$ cat config.mk
export PLATFORM = ihp-sg13g2
export DESIGN_NAME = hazard_scoreboard
export DESIGN_NICKNAME = d
export VERILOG_FILES = /design/src/rtl/hazard_pkg.sv /design/src/rtl/md_busy_timer.sv /design/src/rtl/hazard_scoreboard.sv
export SDC_FILE = /design/constraint.sdc
export NUM_CORES = 1
export LEC_CHECK = 0
export BUFFER_PORTS_ARGS = -buffer_cell sg13g2_buf_2
export CORE_MARGIN = 22
export CORE_UTILIZATION = 35
export DETAILED_ROUTE_END_ITERATION = 6
export PLACE_DENSITY = 0.56
export REMOVE_ABC_BUFFERS = 1
export SYNTH_ARGS = -nofsm -noshare
export SYNTH_HDL_FRONTEND = slang
export SYNTH_SLANG_ARGS = --single-unit
$ cat constraint.sdc
create_clock -name clk -period 2.23 [get_ports clk]
set_input_delay 0.446 -clock clk [delete_from_list [all_inputs] [get_ports clk]]
set_output_delay 0.446 -clock clk [all_outputs]
set_load 0.01 [all_outputs]
$ cat src/rtl/hazard_pkg.sv
`default_nettype none
// ============================================================================
//  Module      : hazard_pkg
//  Description : Shared types and constants for the D-stage hazard
//                scoreboard: the shadow-stage entry layout, the
//                forward-select encoding for the register file, and the
//                default MDU latencies.
//  Revision    : 1.0  initial release
// ============================================================================
package hazard_pkg;

    // Default field widths of one shadow-pipeline entry.
    localparam int HZ_REG_AW    = 5;
    localparam int HZ_TNEW_W    = 2;

    // A forward select of zero means "take the register file value".
    localparam int FWD_RF       = 0;

    // Default MDU busy periods in cycles.
    localparam int MULT_CYC_DEF = 5;
    localparam int DIV_CYC_DEF  = 10;

    // One in-flight instruction as seen by the hazard logic. The scoreboard
    // re-declares this layout locally with its own parameter widths; this
    // typedef is the default-width view for code outside the block.
    typedef struct packed {
        logic                 wr_en;
        logic [HZ_REG_AW-1:0] addr;
        logic [HZ_TNEW_W-1:0] tnew;
    } stage_entry_t;

endpackage
`default_nettype wire

$ cat src/rtl/md_busy_timer.sv
`default_nettype none
// ============================================================================
//  Module      : md_busy_timer
//  Description : Multiply/divide unit busy countdown. Loads the mult or div
//                latency when an MDU op leaves D, then counts down to zero
//                and holds. busy is derived from the registered count only.
//  Revision    : 1.0  initial release
// ============================================================================
module md_busy_timer
    import hazard_pkg::*;
#(
    parameter int CNT_W    = 4,
    parameter int MULT_CYC = MULT_CYC_DEF,
    parameter int DIV_CYC  = DIV_CYC_DEF
) (
    input  logic clk,
    input  logic reset,
    input  logic load,
    input  logic is_div,
    output logic busy
);

    logic [CNT_W-1:0] md_cnt;

    // Countdown register: load on issue, otherwise decrement and stick at 0.
    always_ff @(posedge clk or negedge reset) begin
        if (!reset) begin
            md_cnt <= '0;
        end else if (load) begin
            md_cnt <= is_div ? CNT_W'(DIV_CYC) : CNT_W'(MULT_CYC);
        end else if (md_cnt != '0) begin
            md_cnt <= md_cnt - CNT_W'(1);
        end
    end

    assign busy = (md_cnt != '0);

endmodule
`default_nettype wire

$ cat src/rtl/hazard_scoreboard.sv
`default_nettype none
// ============================================================================
//  Module      : hazard_scoreboard
//  Description : Parametrised D-stage hazard unit. Keeps a shadow pipeline of
//                {wr_en, addr, tnew} for every in-flight instruction, finds
//                the youngest producer of each D source, and generates a
//                zero-latency stall plus D-stage forward selects. Also gates
//                MDU ops on an internal busy timer.
//                Optional macro HAZARD_STALL_CNT_EN adds a 32-bit stall_cnt
//                output counting stalled cycles.
//  Revision    : 1.0  initial release
// ============================================================================
module hazard_scoreboard
    import hazard_pkg::*;
#(
    parameter int REG_AW   = HZ_REG_AW,
    parameter int TNEW_W   = HZ_TNEW_W,
    parameter int NSTAGE   = 3,
    parameter int MULT_CYC = MULT_CYC_DEF,
    parameter int DIV_CYC  = DIV_CYC_DEF,
    parameter int CNT_W    = 4,
    parameter int SEL_W    = $clog2(NSTAGE + 1)
) (
    input  logic              clk,
    input  logic              reset,
    input  logic              d_valid,
    input  logic [REG_AW-1:0] d_rs,
    input  logic [REG_AW-1:0] d_rt,
    input  logic [TNEW_W-1:0] d_tuse_rs,
    input  logic [TNEW_W-1:0] d_tuse_rt,
    input  logic              d_wr_en,
    input  logic [REG_AW-1:0] d_wr_addr,
    input  logic [TNEW_W-1:0] d_tnew,
    input  logic              d_md_use,
    input  logic              d_md_start,
    input  logic              d_md_div,
    output logic              stall,
    output logic [SEL_W-1:0]  fwd_rs_sel,
    output logic [SEL_W-1:0]  fwd_rt_sel,
    output logic              md_busy
`ifdef HAZARD_STALL_CNT_EN
    ,
    output logic [31:0]       stall_cnt
`endif
);

    typedef struct packed {
        logic              wr_en;
        logic [REG_AW-1:0] addr;
        logic [TNEW_W-1:0] tnew;
    } entry_t;

    // Saturating one-cycle ageing of a T_new value.
    function automatic logic [TNEW_W-1:0] age_tnew(input logic [TNEW_W-1:0] t);
        return (t == '0) ? '0 : t - TNEW_W'(1);
    endfunction

    entry_t            stage_q [1:NSTAGE];
    logic [NSTAGE:1]   rs_hit;
    logic [NSTAGE:1]   rt_hit;

    logic              rs_found;
    logic              rt_found;
    logic [SEL_W-1:0]  rs_idx;
    logic [SEL_W-1:0]  rt_idx;
    logic [TNEW_W-1:0] rs_tnew;
    logic [TNEW_W-1:0] rt_tnew;

    logic              rs_stall;
    logic              rt_stall;
    logic              md_stall;
    logic              md_load;

    // Shadow pipeline: stage 1 takes D (or a bubble), older stages always age.
    always_ff @(posedge clk or negedge reset) begin
        if (!reset) begin
            for (int k = 1; k <= NSTAGE; k++) begin
                stage_q[k] <= '0;
            end
        end else begin
            if (stall || !d_valid) begin
                stage_q[1] <= '0;
            end else begin
                stage_q[1] <= '{wr_en: d_wr_en, addr: d_wr_addr, tnew: d_tnew};
            end
            for (int k = 2; k <= NSTAGE; k++) begin
                stage_q[k] <= '{wr_en: stage_q[k-1].wr_en,
                                addr:  stage_q[k-1].addr,
                                tnew:  age_tnew(stage_q[k-1].tnew)};
            end
        end
    end

    // Per-stage producer match; $0 is hard-wired and never has a producer.
    for (genvar k = 1; k <= NSTAGE; k++) begin : g_match
        assign rs_hit[k] = stage_q[k].wr_en && (stage_q[k].addr == d_rs) && (d_rs != '0);
        assign rt_hit[k] = stage_q[k].wr_en && (stage_q[k].addr == d_rt) && (d_rt != '0);
    end

    // Youngest-match priority: scan oldest to youngest so the lowest k wins.
    always_comb begin
        rs_found = 1'b0;
        rt_found = 1'b0;
        rs_idx   = SEL_W'(FWD_RF);
        rt_idx   = SEL_W'(FWD_RF);
        rs_tnew  = '0;
        rt_tnew  = '0;
        for (int k = NSTAGE; k >= 1; k--) begin
            if (rs_hit[k]) begin
                rs_found = 1'b1;
                rs_idx   = SEL_W'(k);
                rs_tnew  = stage_q[k].tnew;
            end
            if (rt_hit[k]) begin
                rt_found = 1'b1;
                rt_idx   = SEL_W'(k);
                rt_tnew  = stage_q[k].tnew;
            end
        end
    end

    // Stall decision and forward selects; a not-yet-ready producer is left
    // to the downstream forwarding path, so the D select stays at RF.
    always_comb begin
        rs_stall   = rs_found && (d_tuse_rs < rs_tnew);
        rt_stall   = rt_found && (d_tuse_rt < rt_tnew);
        md_stall   = d_valid && d_md_use && md_busy;
        stall      = d_valid && (rs_stall || rt_stall || md_stall);
        fwd_rs_sel = (rs_found && (rs_tnew == '0)) ? rs_idx : SEL_W'(FWD_RF);
        fwd_rt_sel = (rt_found && (rt_tnew == '0)) ? rt_idx : SEL_W'(FWD_RF);
        md_load    = d_valid && d_md_start && !stall;
    end

    md_busy_timer #(
        .CNT_W    (CNT_W),
        .MULT_CYC (MULT_CYC),
        .DIV_CYC  (DIV_CYC)
    ) u_md_busy_timer (
        .clk    (clk),
        .reset  (reset),
        .load   (md_load),
        .is_div (d_md_div),
        .busy   (md_busy)
    );

`ifdef HAZARD_STALL_CNT_EN
    // Free-running count of stalled cycles, wrapping at 2^32.
    always_ff @(posedge clk or negedge reset) begin
        if (!reset) begin
            stall_cnt <= '0;
        end else if (stall) begin
            stall_cnt <= stall_cnt + 32'd1;
        end
    end
`endif

endmodule
`default_nettype wire

==> flow_summary.yaml, run 1 <==
run_status:
  run_status: "finished clean"
drt:
  dr.pass1.iters: 4
  via_per_inst: 6.247
  num_vias: 1368
  routed_wl_um: 6123
  drc: 0
  avgRoutedWirePerCell_um: 27.96
  initialDrtViolationCount: 51
  drtAntennaViolNets: 0
cts:
  clk_pin_slew_ns: 0.05
  cts-root-buf: "buf_4"
  clk_latency_ns: 0.20
  cts_tree: "done"
  clock_path_buffers: 2
  cts_htree_levels: 2
  cts.sinks: 28
  cts_buffers: 5
  holdBufCountCts: 0
sta:
  min_period_ns: 2.130
  rsz0062_at_grt: "true"
  max_freq_mhz: 469.4
  worst_clock_skew_ns: 0.006075
  fin_ws_ns: 0.09983
  period_share_pct: 95.52
  setup_viol: 0
  tightestPinTransition_ns: 0.2327
  timing.slew.headroom_pct: 90.72
  slew_violations: 0
  drv_fanout: 0
  hold_violations: 0
  setup_tns_ns: 0
global_route:
  antenna_found_initial: 0
  grt_pass1_vias: 1421
  gr-total-overflow: 0
  grt_max_degree: 9
  grt_first_pass_wirelength_um: 9374
  grt_usage_pct: 4.708
critical_path:
  start_kind: "input port"
  reg2reg_from: "stage_q[10]"
  ff2ff_setup_slack_ns: 0.41
  end_kind: "primary output"
  critPathMaxFanout: 4
  required_ns: 1.78
  worstSetupPathType: "in -> out"
  cp_data_arrival_time_ns: 1.68
  r2r_cells: 10
  r2r_end: "u_md_busy_timer.md_cnt[1]"
logic_synthesis:
  synth.yosys.seq_area_share_pct: 46.93
  syn_inst: 166
  synthXorXnorAreaFrac_pct: 13.90
  synth_comb_area_leader: "simple AND/OR/NAND/NOR gates"
  synth-simple-area-share_pct: 24.64
  synth_compound_area_share_pct: 9.371
  muxShareOfSynthArea_pct: 3.104
  avgSynthCellArea_sq_um: 17.61
  ys_ff_latch: 28
  syn_area_sq_um: 2923
  ys.warnings.count: 1
  synth_cell_types: 27
floorplan:
  die_x_um: 135.4
  start_util_pct: 36.86
  placementRows: 23
  die_h_um: 135.4
  die_area_sq_um: 18330
  core_area_sq_um: 7929
  top_level_ports: 34
  tap-cell-count: 0
run:
  drv_cap: 0
power:
  design_power_total_mw: 1.237
  ir_worst_vdd_mv: 4.323
  power_density_nw_per_um2: 351.8
  power.leakage_nw: 293.5
worst_hold_path:
  hold_start: "stage_q[18]"
  holdPathStages: 0
  hp-class: "reg -> reg"
  min_to: "stage_q[10]"
cells_and_area:
  area_growth_syn_to_layout_pct: 20.24
  final_core_util_pct: 44.32
  drive_gt1_share_pct: 22.83
  diodes: 0
  layout.nets: 249
placed_design:
  dp_hpwl_um: 5106
  place_congestion: 0.4972
  io_buffer_count: 33
  dp_slack_ns: 0.01710
[power by group]
part	internal, mW	switching (mW)
logic	0.122	0.110
registers	0.778	0.0425
clock network	0.0830	0.101
[metal layers]
layer   global-route usage [%]  vias to the layer above  routed length [um]
Metal1                       -                      717                   -
Metal2                   12.99                      621                3561
Metal4                  0.2899                        0                 214
Metal5                       0                        -                   0
Metal3                   6.458                       30                2347
[worst max path at each step]
stage | endpoint | from | cells past startpoint
floorplan | u_md_busy_timer.md_cnt[2] | d_rt[0] | 8
global placement | stall | d_rt[0] | 9
detailed placement | stall | d_rs[4] | 9
CTS | stall | d_rs[4] | 9
global route | stall | d_rt[3] | 10
finish | stall | d_rt[3] | 10
[synthesized netlist by cell type (all sizes together)]
cell / instances / area [sq um]
or2: 5 / 45.36
a21o: 1 / 12.70
a22oi: 2 / 21.70
nor2: 12 / 87.09
nand2b: 1 / 9.072
a21oi: 8 / 72.58
xor2: 25 / 362.9
nor4: 9 / 152.4
buf: 1 / 7.258
inv: 8 / 52.62
and3: 3 / 38.10
nand3: 2 / 18.14
nand4: 3 / 32.66
a221oi: 9 / 130.6
dfrbpq: 28 / 1372
and4: 3 / 43.55
xnor2: 3 / 43.55
nor3: 4 / 36.29
mux2: 5 / 90.72
nand2: 12 / 94.35
and2: 15 / 136.1
nor2b: 3 / 27.22
o21ai: 4 / 36.29
[repair_timing]
action	4_1_cts	5_1_grt
setup buffers	0	7
setup endpoints to repair	0	1
gates resized for setup	0	11
[area by class of cell]
cell class	instances	area [sq um]
Fill cell	475	4414
Clock buffer	5	72.58
Inverter	8	52.62
Timing Repair Buffer	49	508.0
Sequential cell	28	1372
Multi-Input combinational cell	129	1510
[layout by cell type, fill, tap and decap left out, types with 2 or more instances in the layout]
master	instances
nand3_1	2
dfrbpq_1	28
or2_1	5
nand2_1	10
and2_1	15
and4_1	3
nor4_2	6
mux2_1	5
inv_2	2
nand4_1	3
a21oi_1	8
buf_4	6
and3_1	3
nor4_1	3
nor2_1	12
buf_16	2
xor2_1	25
nand2_2	2
buf_1	16
a22oi_1	2
inv_1	5
buf_2	29
xnor2_1	3
o21ai_1	4
a221oi_1	9
nor2b_1	3
nor3_1	3
[worst max-delay path, stage by stage]
cell and delay [ns]:
buf_16 0.06, buf_1 0.07, xor2_1 0.11, a221oi_1 0.18, nand2_2 0.09, a221oi_1 0.25, nor3_1 0.11, a221oi_1 0.16
a21oi_1 0.11, buf_2 0.10
[registers in the layout, summed over array words and instances, names as in the netlist]
signal                  flops
stage_q                    24
u_md_busy_timer.md_cnt      4
[metrics by stage]
step | instance area (sq um) | instances | hold WS (ns)
floorplan | 2916 | 165 | 0.2026
global placement | 3280 | 207 | 0.2250
detailed placement | 3280 | 207 | 0.2303
CTS | 3353 | 212 | 0.2442
global route | 3514 | 219 | 0.2518
finish | 3514 | 219 | 0.2450
[kinds of logic (layout without fill, tap and decap cells)]
logic type,count (synthesis),after routing
and+or+nand+nor,72,72
DFF,28,28
muxes,5,5
buffers and inverters,9,62
xor gates and xnor gates,28,28
AOI/OAI and AO/OA,24,24
Power figures use the tool's default switching activity.
==> inputs of run 2 (changes only) <==
--- a/config.mk
+++ b/config.mk
@@ -5,11 +5,12 @@
 export SDC_FILE = /design/constraint.sdc
 export NUM_CORES = 1
 export LEC_CHECK = 0
+export ABC_AREA = 1
 export BUFFER_PORTS_ARGS = -buffer_cell sg13g2_buf_2
 export CORE_MARGIN = 22
 export CORE_UTILIZATION = 35
 export DETAILED_ROUTE_END_ITERATION = 6
-export PLACE_DENSITY = 0.56
+export PLACE_DENSITY = 0.55
 export REMOVE_ABC_BUFFERS = 1
 export SYNTH_ARGS = -nofsm -noshare
 export SYNTH_HDL_FRONTEND = slang
==> run 2 against run 1 <==
Net effect:
- via count is 1.9% higher
- die area is 3.8% higher
- non-clock buffer count is 12 lower
- register-to-register slack better by 0.27 ns
- sequential power is 2.6% lower
- combinational power is 14% lower
- critical path depth is 5 higher
- clock power is 3% lower
- synthesized area is 5.7% higher
- synthesized cell count is 42% higher
- largest power group unchanged
==> flow_summary.yaml, run 2 <==
cts:
  holdBufCountCts: 0
  cts-root-buf: "buf_4"
  clk_latency_ns: 0.19
  cts_buffers: 5
  clk_pin_slew_ns: 0.05
  cts.sinks: 28
  cts_tree: "done"
  clock_path_buffers: 2
  postCtsSetupRepairBufs: 0
  post_cts_resized: 0
  cts_htree_levels: 2
critical_path:
  cp_common_cell: "nor2_1"
  critPathMaxFanout: 5
  required_ns: 1.78
  cp_data_arrival_time_ns: 1.53
  reg2reg_from: "stage_q[10]"
  slowest_stage: "nor3_1"
  worstSetupPathType: "in -> out"
  startpoint: "d_rt[2]"
  r2r_end: "u_md_busy_timer.md_cnt[3]"
  cp_slowest_stage_delay_ns: 0.13
  end_kind: "primary output"
  start_kind: "input port"
  r2r_cells: 14
  ff2ff_setup_slack_ns: 0.68
  cp_cell_sequence: "buf_2 -> inv_2 -> nor2_1 -> nor3_1 -> nand2b_1 -> nor2_1 -> nand3_1 -> nand2_2 -> nand2_1 -> nand2_1 -> nand2_1 -> nand2_2 -> nor2_1 -> nor2_1 -> buf_2"
floorplan:
  start_util_pct: 36.39
  top_level_ports: 34
  die_x_um: 138.0
  placementRows: 24
  core_area_sq_um: 8491
  die_h_um: 138.0
  die_area_sq_um: 19030
  tap-cell-count: 0
sta:
  setup_viol: 0
  period_share_pct: 88.60
  min_period_ns: 1.976
  hold_slack_ns: 0.2092
  tightestPinTransition_ns: 0.2319
  rsz0062_at_grt: "false"
  max_freq_mhz: 506.1
  worst_clock_skew_ns: 0.003345
  slew_violations: 0
  fin_ws_ns: 0.2543
  timing.slew.headroom_pct: 90.75
  setup_tns_ns: 0
  drv_fanout: 0
  hold_violations: 0
logic_synthesis:
  ys_ff_latch: 28
  post-synth-top-count-cell: "nand2_1"
  syn_inst: 235
  avgSynthCellArea_sq_um: 13.15
  synth_flop_cell: "dfrbpq_1"
  syn_area_sq_um: 3090
  synth_cell_types: 19
  ys.warnings.count: 1
  synth.yosys.seq_area_share_pct: 44.39
  synth_common_cells: "67 x nand2_1, 38 x nor2_1, 28 x dfrbpq_1, 25 x inv_1"
  yosys.area.top_type: "dfrbpq_1"
  yosys-top-cells-area: "dfrbpq_1 44%, nand2_1 16%, nor2_1 8.9%"
  yosysTopAreaCellShare_pct: 44.39
global_route:
  antenna_found_initial: 0
  grt_pass1_vias: 1516
  grt_first_pass_wirelength_um: 8899
  grt_max_degree: 9
  grt_usage_pct: 4.173
  gr-total-overflow: 0
cells_and_area:
  layout.nets: 306
  top_regs: "stage_q x24, u_md_busy_timer.md_cnt x4"
  diodes: 0
  final_common_cell: "nand2_1"
  largest_reg_flops: 24
  drive_gt1_share_pct: 20.29
  area_growth_syn_to_layout_pct: 12.62
  final_core_util_pct: 40.98
  regMostFlops: "stage_q"
  final_cell_mix: "67 x nand2_1, 37 x nor2_1, 33 x buf_2, 28 x dfrbpq_1, 25 x inv_1"
  nFillCells: 569
worst_hold_path:
  min_to: "stage_q[7]"
  hold_start: "stage_q[15]"
  holdPathStages: 0
  hp-class: "reg -> reg"
placed_design:
  place_congestion: 0.4760
  dp_slack_ns: 0.2148
  dp_hpwl_um: 4658
  io_buffer_count: 33
drt:
  via_per_inst: 5.051
  num_vias: 1394
  initialDrtViolationCount: 58
  routed_wl_um: 5479
  dr.pass1.iters: 4
  drtAntennaViolNets: 0
  drc: 0
  avgRoutedWirePerCell_um: 19.85
power:
  power.leakage_nw: 320.7
  ir_worst_vdd_mv: 4.299
  power_density_nw_per_um2: 338.8
  design_power_total_mw: 1.179
run:
  drv_cap: 0
run_status:
  run_status: "finished clean"
## run 2: power by group
part	internal [mW]	total, mW	switching, mW
combinational	0.0985	0.199	0.100
clock	0.0829	0.180	0.0972
sequential	0.771	0.800	0.0291
## run 2: critical path, delay by kind of cell
kind          cells  cell delay (ns)
simple gates     12             0.84
buf+inv           3             0.21
## run 2: cells by family after synthesis
| kind of cell | count (synthesis) | share of synthesized area, % |
|---|---|---|
| compound gates | 9 | 2.642 |
| buf+inv | 31 | 6.048 |
| xor+xnor | 16 | 7.516 |
| simple gates | 151 | 39.40 |
| flops | 28 | 44.39 |
## run 2: area by class of cell
class | count | area (sq um) | share of cell area, %
clock buffers | 5 | 72.58 | 2.086
inverters | 30 | 172.4 | 4.953
multi-input cells | 176 | 1535 | 44.11
flip-flops and latches | 28 | 1372 | 39.42
repair buffers | 37 | 328.4 | 9.437
## run 2: worst max-delay path by stage
stage                       end  cells past startpoint
after floorplan           stall                     13
after global placement    stall                     16
after detailed placement  stall                     16
after CTS                 stall                     16
after global routing      stall                     16
final                     stall                     15
## run 2: per-layer routing
layer	wire length (um)	share of wire (%)	GRT usage [%]
Metal2	3021	55	10.44
Metal4	67	1.2	0
Metal3	2390	44	6.704
Metal5	0	0	0
## run 2: stage by stage
stage          std cells  instance area [sq um]
2_1_floorplan        234                   3075
3_3_place_gp         271                   3404
3_5_place_dp         271                   3404
4_1_cts              276                   3476
5_1_grt              276                   3480
6_report             276                   3480
